===== src/rtl/fp_add_sub.sv =====
// Multi-cycle IEEE-754 single-precision adder (a1 + a2), round-to-nearest-even.
// Operands are captured on an accepted start. The result is produced after
// unpack, align, add, normalize and round stages. It is then held together
// with done until reset or the next accepted start.
// Denormal inputs flush to signed zero and no denormal results are produced.
module fp_add_sub (
   input  logic        clk,
   input  logic        reset,
   input  logic        start,
   input  logic [31:0] a1,
   input  logic [31:0] a2,
   output logic [31:0] result,
   output logic        done
);

   typedef enum logic [2:0] {
      IDLE,
      UNPACK,
      ALIGN,
      ADD,
      NORMALIZE,
      ROUND,
      DONE
   } state_t;

   state_t             state_q, state_d;
   logic [31:0]        op1_q, op1_d;
   logic [31:0]        op2_q, op2_d;
   logic               sign_big_q, sign_big_d;
   logic               sign_small_q, sign_small_d;
   logic [7:0]         exp_big_q, exp_big_d;
   logic [7:0]         exp_diff_q, exp_diff_d;
   logic [23:0]        mant_big_q, mant_big_d;
   logic [23:0]        mant_small_q, mant_small_d;
   logic [26:0]        small_q, small_d;
   logic [27:0]        sum_q, sum_d;
   logic [26:0]        norm_q, norm_d;
   logic signed [9:0]  exp_n_q, exp_n_d;
   logic               sign_r_q, sign_r_d;
   logic               zero_q, zero_d;
   logic [31:0]        result_q, result_d;
   logic               done_q, done_d;

   logic [7:0]         e1, e2;
   logic [23:0]        m1, m2;
   logic               nan1, nan2, inf1, inf2;
   logic               special;
   logic [31:0]        special_val;
   logic               op1_ge;
   logic [4:0]         shamt;
   logic [49:0]        shift_ext;
   logic [26:0]        big_ext;
   logic [4:0]         lz;
   logic               found;
   logic [24:0]        mant25;
   logic               round_up;
   logic signed [9:0]  exp_r;
   logic [23:0]        mant_f;

   // Classify the latched operands and pick the larger magnitude as "big"
   always_comb begin
      e1          = op1_q[30:23];
      e2          = op2_q[30:23];
      m1          = (e1 != 8'd0) ? {1'b1, op1_q[22:0]} : 24'd0;
      m2          = (e2 != 8'd0) ? {1'b1, op2_q[22:0]} : 24'd0;
      nan1        = (e1 == 8'hFF) && (op1_q[22:0] != 23'd0);
      nan2        = (e2 == 8'hFF) && (op2_q[22:0] != 23'd0);
      inf1        = (e1 == 8'hFF) && (op1_q[22:0] == 23'd0);
      inf2        = (e2 == 8'hFF) && (op2_q[22:0] == 23'd0);
      special     = nan1 || nan2 || inf1 || inf2;
      special_val = 32'h7FC00000;
      if (nan1 || nan2 || (inf1 && inf2 && (op1_q[31] != op2_q[31]))) begin
         special_val = 32'h7FC00000;
      end else if (inf1) begin
         special_val = op1_q;
      end else if (inf2) begin
         special_val = op2_q;
      end
      op1_ge = {e1, m1} >= {e2, m2};
   end

   // Right-shift the small mantissa, keeping guard/round and a sticky OR of the rest
   always_comb begin
      shamt     = (exp_diff_q > 8'd26) ? 5'd26 : exp_diff_q[4:0];
      shift_ext = {mant_small_q, 26'd0} >> shamt;
      big_ext   = {mant_big_q, 3'b000};
   end

   // Leading-zero count of the uncarried sum for single-step normalization
   always_comb begin
      lz    = 5'd0;
      found = 1'b0;
      for (int i = 26; i >= 0; i--) begin
         if (!found && sum_q[i]) begin
            lz    = 5'(26 - i);
            found = 1'b1;
         end
      end
   end

   // Round-to-nearest-even on guard/round/sticky with renormalization on overflow
   always_comb begin
      round_up = norm_q[2] && (norm_q[1] || norm_q[0] || norm_q[3]);
      mant25   = {1'b0, norm_q[26:3]} + {24'd0, round_up};
      exp_r    = exp_n_q + $signed({9'd0, mant25[24]});
      mant_f   = mant25[24] ? mant25[24:1] : mant25[23:0];
   end

   // Next-state and datapath register updates for each FSM stage
   always_comb begin
      state_d      = state_q;
      op1_d        = op1_q;
      op2_d        = op2_q;
      sign_big_d   = sign_big_q;
      sign_small_d = sign_small_q;
      exp_big_d    = exp_big_q;
      exp_diff_d   = exp_diff_q;
      mant_big_d   = mant_big_q;
      mant_small_d = mant_small_q;
      small_d      = small_q;
      sum_d        = sum_q;
      norm_d       = norm_q;
      exp_n_d      = exp_n_q;
      sign_r_d     = sign_r_q;
      zero_d       = zero_q;
      result_d     = result_q;
      done_d       = done_q;
      case (state_q)
         IDLE, DONE: begin
            if (start) begin
               op1_d   = a1;
               op2_d   = a2;
               done_d  = 1'b0;
               state_d = UNPACK;
            end
         end
         UNPACK: begin
            if (special) begin
               result_d = special_val;
               done_d   = 1'b1;
               state_d  = DONE;
            end else begin
               if (op1_ge) begin
                  sign_big_d   = op1_q[31];
                  exp_big_d    = e1;
                  mant_big_d   = m1;
                  sign_small_d = op2_q[31];
                  mant_small_d = m2;
                  exp_diff_d   = e1 - e2;
               end else begin
                  sign_big_d   = op2_q[31];
                  exp_big_d    = e2;
                  mant_big_d   = m2;
                  sign_small_d = op1_q[31];
                  mant_small_d = m1;
                  exp_diff_d   = e2 - e1;
               end
               state_d = ALIGN;
            end
         end
         ALIGN: begin
            small_d = {shift_ext[49:24], |shift_ext[23:0]};
            state_d = ADD;
         end
         ADD: begin
            if (sign_big_q == sign_small_q) begin
               sum_d = {1'b0, big_ext} + {1'b0, small_q};
            end else begin
               sum_d = {1'b0, big_ext} - {1'b0, small_q};
            end
            state_d = NORMALIZE;
         end
         NORMALIZE: begin
            zero_d   = 1'b0;
            sign_r_d = sign_big_q;
            if (sum_q[27]) begin
               norm_d  = {sum_q[27:2], sum_q[1] | sum_q[0]};
               exp_n_d = $signed({2'b00, exp_big_q}) + 10'sd1;
            end else if (sum_q == 28'd0) begin
               zero_d   = 1'b1;
               sign_r_d = (sign_big_q == sign_small_q) ? sign_big_q : 1'b0;
               norm_d   = 27'd0;
               exp_n_d  = 10'sd0;
            end else begin
               norm_d  = sum_q[26:0] << lz;
               exp_n_d = $signed({2'b00, exp_big_q}) - $signed({5'b00000, lz});
            end
            state_d = ROUND;
         end
         ROUND: begin
            if (zero_q) begin
               result_d = {sign_r_q, 31'd0};
            end else if (exp_r >= 10'sd255) begin
               result_d = {sign_r_q, 8'hFF, 23'd0};
            end else if (exp_r <= 10'sd0) begin
               result_d = {sign_r_q, 31'd0};
            end else begin
               result_d = {sign_r_q, exp_r[7:0], mant_f[22:0]};
            end
            done_d  = 1'b1;
            state_d = DONE;
         end
         default: begin
            state_d = IDLE;
         end
      endcase
   end

   // State and datapath registers with synchronous reset
   always_ff @(posedge clk) begin
      if (reset) begin
         state_q      <= IDLE;
         op1_q        <= 32'd0;
         op2_q        <= 32'd0;
         sign_big_q   <= 1'b0;
         sign_small_q <= 1'b0;
         exp_big_q    <= 8'd0;
         exp_diff_q   <= 8'd0;
         mant_big_q   <= 24'd0;
         mant_small_q <= 24'd0;
         small_q      <= 27'd0;
         sum_q        <= 28'd0;
         norm_q       <= 27'd0;
         exp_n_q      <= 10'sd0;
         sign_r_q     <= 1'b0;
         zero_q       <= 1'b0;
         result_q     <= 32'd0;
         done_q       <= 1'b0;
      end else begin
         state_q      <= state_d;
         op1_q        <= op1_d;
         op2_q        <= op2_d;
         sign_big_q   <= sign_big_d;
         sign_small_q <= sign_small_d;
         exp_big_q    <= exp_big_d;
         exp_diff_q   <= exp_diff_d;
         mant_big_q   <= mant_big_d;
         mant_small_q <= mant_small_d;
         small_q      <= small_d;
         sum_q        <= sum_d;
         norm_q       <= norm_d;
         exp_n_q      <= exp_n_d;
         sign_r_q     <= sign_r_d;
         zero_q       <= zero_d;
         result_q     <= result_d;
         done_q       <= done_d;
      end
   end

   assign result = result_q;
   assign done   = done_q;

endmodule


===== config.mk =====
export PLATFORM = ihp-sg13g2
export DESIGN_NAME = fp_add_sub
export DESIGN_NICKNAME = d
export VERILOG_FILES = /design/src/rtl/fp_add_sub.sv
export SDC_FILE = /design/constraint.sdc
export NUM_CORES = 1
export LEC_CHECK = 0
export BUFFER_PORTS_ARGS = -buffer_cell sg13g2_buf_2
export CAP_MARGIN = 5
export CORE_MARGIN = 25
export CORE_UTILIZATION = 50
export CTS_BUF_LIST = sg13g2_buf_8
export CTS_CLUSTER_DIAMETER = 200
export CTS_CLUSTER_SIZE = 4
export DETAILED_ROUTE_END_ITERATION = 10
export GPL_TIMING_DRIVEN = 0
export PLACE_DENSITY = 0.67
export REMOVE_ABC_BUFFERS = 1
export SETUP_SLACK_MARGIN = 0.5
export SLEW_MARGIN = 20
export SYNTH_ARGS = -nofsm -noshare
export SYNTH_HDL_FRONTEND = slang
export SYNTH_SLANG_ARGS = --single-unit

===== constraint.sdc =====
create_clock -name clk -period 6 [get_ports clk]
set_input_delay 0.3 -clock clk [delete_from_list [all_inputs] [get_ports clk]]
set_output_delay 0.3 -clock clk [all_outputs]
set_load 0.1 [all_outputs]

# After elaboration in Yosys (flattened, before gate mapping)
# Index checks and enable logic that the tools add are counted.
dict set report word_totals {
  regBits 260
  input_bits 67
  elab_cells 212
}
dict set report classes {
  n_addsub 8
  order_cmp 4
  eq_ne 12
  shifts 2
  muxes 86
  bitwise_logic 2
  reduce_logical 81
}
# cell n
set op_table {}
lappend op_table {{$mux W5} 26}
lappend op_table {{$mux W32} 4}
lappend op_table {{$mux W24} 4}
lappend op_table {{$mux W31} 3}
lappend op_table {{$pmux W32 S2} 1}
lappend op_table {{$mux W27} 2}
lappend op_table {{$shr A50 B5 Y50} 1}
lappend op_table {{$logic_not A23 Y1} 2}
lappend op_table {{$reduce_bool A23 Y1} 2}
lappend op_table {{$mux W1} 36}
lappend op_table {{$logic_and A1 B1 Y1} 33}
lappend op_table {{$ge A32 B32 Y1} 1}
lappend op_table {{$add A27 B27 Y28} 1}
lappend op_table {{$logic_not A28 Y1} 1}
lappend op_table {{$mux W28} 1}
lappend op_table {{$sub A27 B27 Y28} 1}
lappend op_table {{$shl A27 B5 Y27} 1}
lappend op_table {{$logic_not A1 Y1} 26}
lappend op_table {{$add A24 B1 Y25} 1}
lappend op_table {{$reduce_or A24 Y1} 1}
lappend op_table {{$mux W23} 1}
lappend op_table {{$mux W10} 2}
lappend op_table {{$pmux W3 S6} 1}
lappend op_table {{$eq A8 B8 Y1 const B} 2}
lappend op_table {{26 further kinds} 41}

# Logic depth before layout (Yosys ltp)
# Gate-level depths: netlist (run 1).
dict set report depth {
  depth_word 82
  ltp_mapped 19
  ltp_nobuf 11
}

# Least setup slack after synthesis (run 1)
# Ideal clock, no wire load.
dict set report synth_path {
  path_kind {flip-flop to flip-flop}
  from {register norm_q[4]}
  to {register result_q[19] (netlist: result[19])}
  arrival_ns 2.169
  required_time_ns 5.872
  path_slack_ns 3.703
  path_stages_with_launch 18
  n_path_buf 7
  synth_period_minus_slack_ns 2.297
  cell_sequence {dfrbpq_1 > buf_8 > and4_1 > buf_4 > and4_1 > buf_8 > nand4_1 > nor4_2 > and4_1 > buf_8 > and4_1 > buf_2 > nor3_1 > nor3_2 > nand4_1 > buf_4 > buf_8 > o21ai_1}
}
dict set report synth_between {
  elab_chain_cells 7
}
# item line
set synth_rtl {}
lappend synth_rtl {{start, declared} 37} ;# logic [26:0] norm_q, norm_d;
lappend synth_rtl {{start signal, assigned} 241} ;# norm_q <= norm_d;
lappend synth_rtl {{$add A24 B1 Y25 *} 104} ;# mant25 = {1'b0, norm_q[26:3]} + {24'd0, round_up};
lappend synth_rtl {{$add A10 B2 Y10} 105} ;# exp_r = exp_n_q + $signed({9'd0, mant25[24]});
lappend synth_rtl {{$le A10 B1 Y1} 195} ;# end else if (exp_r <= 10'sd0) begin
lappend synth_rtl {{$mux W31} 195}
lappend synth_rtl {{$mux W31 *} 193} ;# end else if (exp_r >= 10'sd255) begin
lappend synth_rtl {{$mux W31 *} 191} ;# if (zero_q) begin
lappend synth_rtl {{$pmux W32 S2 *} 128} ;# case (state_q)
lappend synth_rtl {{end signal, assigned} 245} ;# result_q <= result_d;
lappend synth_rtl {{end, declared} 41} ;# logic [31:0] result_q, result_d;
# Mark *: on every way between the ends. The rest lies on a longest branch, timed or not.
# A chain may end at the register's enable or synchronous reset.

# Worst setup path after layout (run 1)
dict set report layout_path {
  from {register op1_q[23]}
  to {register mant_big_q[5]}
}
dict set report layout_between {
  elab_chain_cells 7
}
# item line
set layout_rtl {}
lappend layout_rtl {{start, declared} 27} ;# logic [31:0] op1_q, op1_d;
lappend layout_rtl {{start signal, assigned} 231} ;# op1_q <= op1_d;
lappend layout_rtl {{branches (longest 7 deep; another with $ge A32 B32 Y1)} n/a}
lappend layout_rtl {{end signal, assigned} 237} ;# mant_big_q <= mant_big_d;
lappend layout_rtl {{end, declared} 33} ;# logic [23:0] mant_big_q, mant_big_d;
# Several ways; the timed one is not identified.

==> results of run 1 <==
## cells by family (layout without fill, tap and decap cells)
logic type	Yosys count	after routing
AOI/OAI and AO/OA	663	663
xor gates and xnor gates	86	86
buffers and inverters	454	539
DFF	260	260
muxes	166	166
other	1	260
and+or+nand+nor	1032	1032
## registers in the layout, summed over array words and instances (netlist names), 3 cells and up
name,count
mant_big_q,24
sum_q,28
op2_q,32
exp_diff_q,8
exp_big_q,8
norm_q,27
op1_q,32
exp_n_q,10
state_q,3
small_q,27
result,32
mant_small_q,24
## Yosys cell counts, drive strengths merged, types with 30 or more instances
cell type,instances
a21o,33
a21oi,261
a221oi,67
a22oi,55
and2,55
buf,379
dfrbpq,260
inv,75
mux2,129
mux4,37
nand2,318
nand2b,54
nand3,72
nand4,39
nor2,218
nor2b,65
nor3,81
nor4,45
o21ai,247
xnor2,56
xor2,30
## per-stage QoR
stage          worst slack (ns)  TNS, ns
6_report                   2.10        0
5_1_grt                    1.83        0
4_1_cts                    2.12        0
3_5_place_dp               2.14        0
3_3_place_gp              -2.52   -91.32
2_1_floorplan             0.108        0
## layer usage
metal	track usage	share of wire
Metal5	0.000200	0.0014
Metal3	0.167	0.45
Metal2	0.251	0.49
Metal4	0.00714	0.065
## path summary, 6_finish.rpt
kind,to
worst max register to register,mant_big_q[5]$_SDFFE_PP0P_
worst max-delay path,mant_big_q[5]$_SDFFE_PP0P_
worst min register to register,result[1]$_SDFFE_PP0P_
worst min-delay path,op2_q[2]$_SDFFE_PP0P_
## worst register-to-register path: cells and delay by family, from the launching register on
family	cells	stage delay, ns
DFF	1	0.20
muxes	1	0.26
buffers and inverters	10	1.82
and+or+nand+nor	5	0.99
AOI/OAI and AO/OA	4	0.51
## cell type report
class / instances / area (sq um) / area share
clock buffer: 97 / 2290 / 0.0563
inverter: 75 / 408 / 0.0100
multi-input combinational: 1947 / 20500 / 0.504
sequential: 260 / 12700 / 0.314
tie: 260 / 1890 / 0.0465
timing repair buffer: 367 / 2840 / 0.0700
## power breakdown
| part | total, uW | switching (uW) | internal, uW |
|---|---|---|---|
| combinational | 1410 | 798 | 614 |
| clock | 1790 | 609 | 1180 |
| sequential | 2570 | 87.0 | 2480 |
==> results.py, run 1 <==
metrics = {
    "floorplan": {
        "start_util": 0.506,
        "chipWidth_um": 321,
        "tap_cells": 0,
        "io_pins": 100,
        "rows": 71,
        "die_h_um": 321,
        "core-area_sq_um": 72500,
        "dieArea_sq_um": 103000,
    },
    "pwr": {
        "powerDensity_nw_per_um2": 142,
        "vdd_ir_drop_max_uv": 3170,
        "leakagePower_uw": 2.18,
        "p_total_uw": 5770,
    },
    "cells_and_area": {
        "finalCoreUtilization": 0.560,
        "syn2layout_area_growth_pct": 10.8,
        "final_area_sq_um": 40600,
        "mostFrequentLayoutCell": "nand2_1",
        "final_nets": 3060,
        "drive_gt1_frac": 0.0675,
        "fill_cells": 4096,
        "fin_cells": 3006,
        "diodes": 0,
        "layout_common_cells": "318 x nand2_1, 268 x buf_1, 261 x a21oi_1",
    },
    "routing": {
        "drc": 0,
        "wl_per_cell_um": 27.6,
        "wl_mm": 83.1,
        "drt-vias-per-instance": 6.51,
        "metal2_length_mm": 40.5,
        "drt-initial-drc-count": 1348,
        "ant_nets": 0,
        "first_pass_iters": 5,
        "wl_metal4_mm": 5.44,
        "vias": 19600,
        "wl_metal3_mm": 37.0,
    },
    "synth": {
        "synth-xor-area-share": 0.0340,
        "ys_ff_latch": 260,
        "synth.cell_area_sq_um": 36700,
        "synth_compound_area_frac": 0.180,
        "synth-simple-area-share": 0.242,
        "ys_top_cells_by_area": "dfrbpq_1 35%, a21oi_1 6.5%, mux2_1 6.4%, nand2_1 6.3%, o21ai_1 6.1%",
        "yosysWarnings": 1,
        "yosys.area.top_type": "dfrbpq_1",
        "synth_ff_type": "dfrbpq_1",
        "avgSynthCellArea_sq_um": 13.8,
        "yosys.cell_types.count": 33,
        "syn_inst": 2662,
        "ys_seq_area_frac": 0.347,
        "synth_top_area_share": 0.347,
        "synth_comb_area_leader": "simple AND/OR/NAND/NOR gates",
        "synthMuxAreaShare": 0.102,
    },
    "global_routing": {
        "antenna_found_initial": 0,
        "grt_pass1_wl_mm": 129,
        "grt_max_degree": 17,
        "grt_use_total": 0.104,
        "overflow": 0,
        "grt_pass1_vias": 19300,
    },
    "setup_path": {
        "critPathLaunchType": "flop",
        "arrival_ns": 4.13,
        "path_class": "flop to flop",
        "crit_slowest_cell": "nand4_1",
        "crit_fanout": 8,
        "r2r-start": "op1_q[23]$_SDFFE_PP0P_",
        "endpoint_kind": "flop",
        "critPathRequiredTime_ns": 6.22,
        "crit_chain": "buf_1 > or4_1 > buf_1 > buf_1 > nor2_1 > buf_1 > o21ai_1 > nand2_1 > a221oi_1 > o21ai_1 > nand4_1 > nand2_1 > buf_1 > buf_1 > buf_1 > buf_1 > buf_1 > buf_1 > mux2_1 > a21oi_1",
        "rrSetupSlack_ns": 2.10,
        "cp_num_buf_inv": 10,
        "crit_family": "buffers and inverters",
        "path_common_cell": "buf_1",
        "slowest_delay_ns": 0.40,
        "cp-startpoint": "op1_q[23]$_SDFFE_PP0P_",
        "cp.depth": 20,
        "r2r_cells": 20,
    },
    "clock_network": {
        "cts_root_buffer": "buf_8",
        "path_clk_slew_ns": 0.03,
        "numCtsBuffers": 82,
        "postCtsSetupBuffers": 0,
        "cts_sinks": 260,
        "cts_buffer_depth": 3,
        "worstSkewPairLatency_ns": 0.35,
        "cts_tree": "done",
        "cts-resized-gates": 0,
        "postCtsHoldBufs": 0,
        "htree_levels": 4,
    },
    "place": {
        "dpl.cell_count": 2909,
        "port_buffers": 99,
        "post_dp_cell_area_sq_um": 38300,
        "gp_congestion": 0.504,
        "hpwl_mm": 65.9,
    },
    "timing": {
        "relSlewSlack": 0.759,
        "fin_skew_ns": 0.0169,
        "finalCriticalPeriod_ns": 3.90,
        "tightest_slew_ns": 0.605,
        "period_share": 0.650,
        "hold_viol": 0,
        "slew_viol_final": 0,
        "hold_ws_ns": 0.121,
        "fmax_ghz": 0.256,
        "drv_fanout": 1,
        "finalSetupViolCount": 0,
        "rsz0062_at_grt": "no",
    },
    "min_path": {
        "hold_depth": 3,
        "hold_class": "input port to flop",
        "min_from": "a2[2]",
    },
    "run": {
        "cap_violations": 0,
    },
    "run_status": {
        "violations": "fanout limit",
        "status": "finished, violations left",
    },
}
Power figures use the tool's default switching activity.
==> inputs of run 2 (changes only) <==
- clock period: 6 -> 3.94 ns (I/O delays scaled with it)
==> run 2 against run 1 <==
  * The flow still finishes with violations (fanout limit)
  * Power grew 55%
  * Count of clock-buffer cells in the layout stayed put
  * Register-to-register slack worse by 1.5 ns
  * Cell count increased by 3.1%
  * Clock skew fell by 0.0013 ns
  * Maximum frequency up 17%
  * Sequential share of layout area shrank 1.1 points
  * Wire length up 2.3%
==> results.py, run 2 (same netlist as run 1, synthesis figures left out) <==
metrics = {
    "floorplan": {
        "core-area_sq_um": 72500,
        "rows": 71,
        "dieArea_sq_um": 103000,
        "io_pins": 100,
        "chipWidth_um": 321,
        "tap_cells": 0,
        "start_util": 0.506,
        "die_h_um": 321,
    },
    "setup_path": {
        "critPathLaunchType": "flop",
        "rrSetupSlack_ns": 0.61,
        "slowest_delay_ns": 0.27,
        "critPathRequiredTime_ns": 4.17,
        "crit_fanout": 8,
        "path_class": "flop to flop",
        "arrival_ns": 3.56,
        "path_common_cell": "buf_1",
        "crit_slowest_cell": "dfrbpq_1",
        "endpoint_kind": "flop",
    },
    "pwr": {
        "vdd_ir_drop_max_uv": 4670,
        "leakagePower_uw": 2.13,
        "powerDensity_nw_per_um2": 212,
    },
    "place": {
        "gp_congestion": 0.504,
        "post_dp_cell_area_sq_um": 38300,
        "dpl.cell_count": 2909,
        "port_buffers": 99,
        "hpwl_mm": 65.9,
    },
    "global_routing": {
        "antenna_found_initial": 0,
        "grt_max_degree": 17,
        "grt_use_total": 0.106,
        "overflow": 0,
        "grt_pass1_vias": 19600,
        "grt_pass1_wl_mm": 131,
    },
    "run_status": {
        "violations": "fanout limit",
        "status": "finished, violations left",
    },
    "clock_network": {
        "cts_buffer_depth": 3,
        "path_clk_slew_ns": 0.02,
        "cts_sinks": 260,
        "worstSkewPairLatency_ns": 0.35,
        "htree_levels": 4,
        "cts_root_buffer": "buf_8",
        "numCtsBuffers": 82,
        "cts_tree": "done",
    },
    "timing": {
        "drv_fanout": 1,
        "relSlewSlack": 0.758,
        "hold_ws_ns": 0.0408,
        "tightest_slew_ns": 0.606,
        "slew_viol_final": 0,
        "final.setup.tns_ns": 0,
        "fmax_ghz": 0.300,
        "period_share": 0.845,
        "finalSetupViolCount": 0,
        "finalCriticalPeriod_ns": 3.33,
        "hold_viol": 0,
        "rsz0062_at_grt": "yes",
        "fin_skew_ns": 0.0156,
    },
    "cells_and_area": {
        "finalCoreUtilization": 0.580,
        "final_area_sq_um": 42100,
        "diodes": 0,
        "drive_gt1_frac": 0.0797,
        "layout_common_cells": "314 x nand2_1, 280 x buf_1, 260 x tiehi",
        "fill_cells": 3954,
        "final_nets": 3152,
        "mostFrequentLayoutCell": "nand2_1",
        "fin_cells": 3098,
        "syn2layout_area_growth_pct": 14.7,
    },
    "routing": {
        "drc": 0,
        "vias": 20100,
        "wl_metal4_mm": 6.12,
        "ant_nets": 0,
        "wl_per_cell_um": 27.4,
        "drt-initial-drc-count": 1415,
        "wl_mm": 85.0,
        "first_pass_iters": 5,
        "wl_metal3_mm": 37.3,
        "metal2_length_mm": 41.4,
        "drt-vias-per-instance": 6.48,
    },
    "run": {
        "cap_violations": 0,
    },
    "min_path": {
        "hold_class": "input port to flop",
    },
}
[run 2: cell types whose count changed in the layout (fill, tap and decap cells not counted), moves of 8 or more]
cell / previous run / this run
buf_1: 268 / 280
dlygate4sd3_1: 0 / 54
buf_4: 0 / 10
buf_2: 99 / 107
buf_8: 97 / 105
[run 2: final timing paths]
| path | from | to | cells after the start |
|---|---|---|---|
| worst min register to register | result[1]$_SDFFE_PP0P_ | result[1]$_SDFFE_PP0P_ | 2 |
| worst min-delay path | a2[27] | op2_q[27]$_SDFFE_PP0P_ | 3 |
| worst max-delay path | op2_q[29]$_SDFFE_PP0P_ | mant_big_q[0]$_SDFFE_PP0P_ | 31 |
| worst max register to register | op2_q[29]$_SDFFE_PP0P_ | mant_big_q[0]$_SDFFE_PP0P_ | 31 |
[run 2: cell type report]
cell class / instances / area [sq um] / area share
tie cells: 260 / 1890 / 0.0448
multi-input cells: 1947 / 20500 / 0.488
flip-flops and latches: 260 / 12700 / 0.303
clock buffers: 97 / 2290 / 0.0544
inverters: 75 / 408 / 0.00970
repair buffers: 459 / 4220 / 0.100
[run 2: layer usage]
metal   vias to the layer above  GRT usage  part of all wire
Metal1                    10000          -                 -
Metal2                     9193      0.257              0.49
Metal3                      860      0.168              0.44
Metal4                       17    0.00755             0.072
Metal5                        -   0.000200            0.0017
[run 2: worst max-delay path: cells and delay by family (launching register included)]
family          cells  cell delay (ns)
compound gates      3             0.47
buf+inv            21             1.65
flops               1             0.27
simple gates        7             0.82
[run 2: timing repair]
| action | in CTS | in global routing |
|---|---|---|
| hold endpoints to repair | 51 | 3 |
| pin swaps | 2 | 25 |
| setup buffers | 19 | 19 |
| hold buffers | 51 | 3 |
| gates resized for setup | 9 | 55 |
| setup endpoints to repair | 12 | 22 |
[run 2: power breakdown]
group / internal (uW) / switching, uW / total [uW]
combinational: 1040 / 1260 / 2300
sequential: 3780 / 134 / 3920
clock: 1790 / 924 / 2720
total: 6620 / 2310 / 8930
[run 2: per-stage QoR]
| stage | total power, uW | worst slack [ns] |
|---|---|---|
| floorplan | 5550 | -1.95 |
| global placement | 6020 | -4.58 |
| detailed placement | 6050 | 0.0773 |
| CTS | 8830 | 0.497 |
| global route | 9270 | 0.444 |
| finish | 8930 | 0.611 |
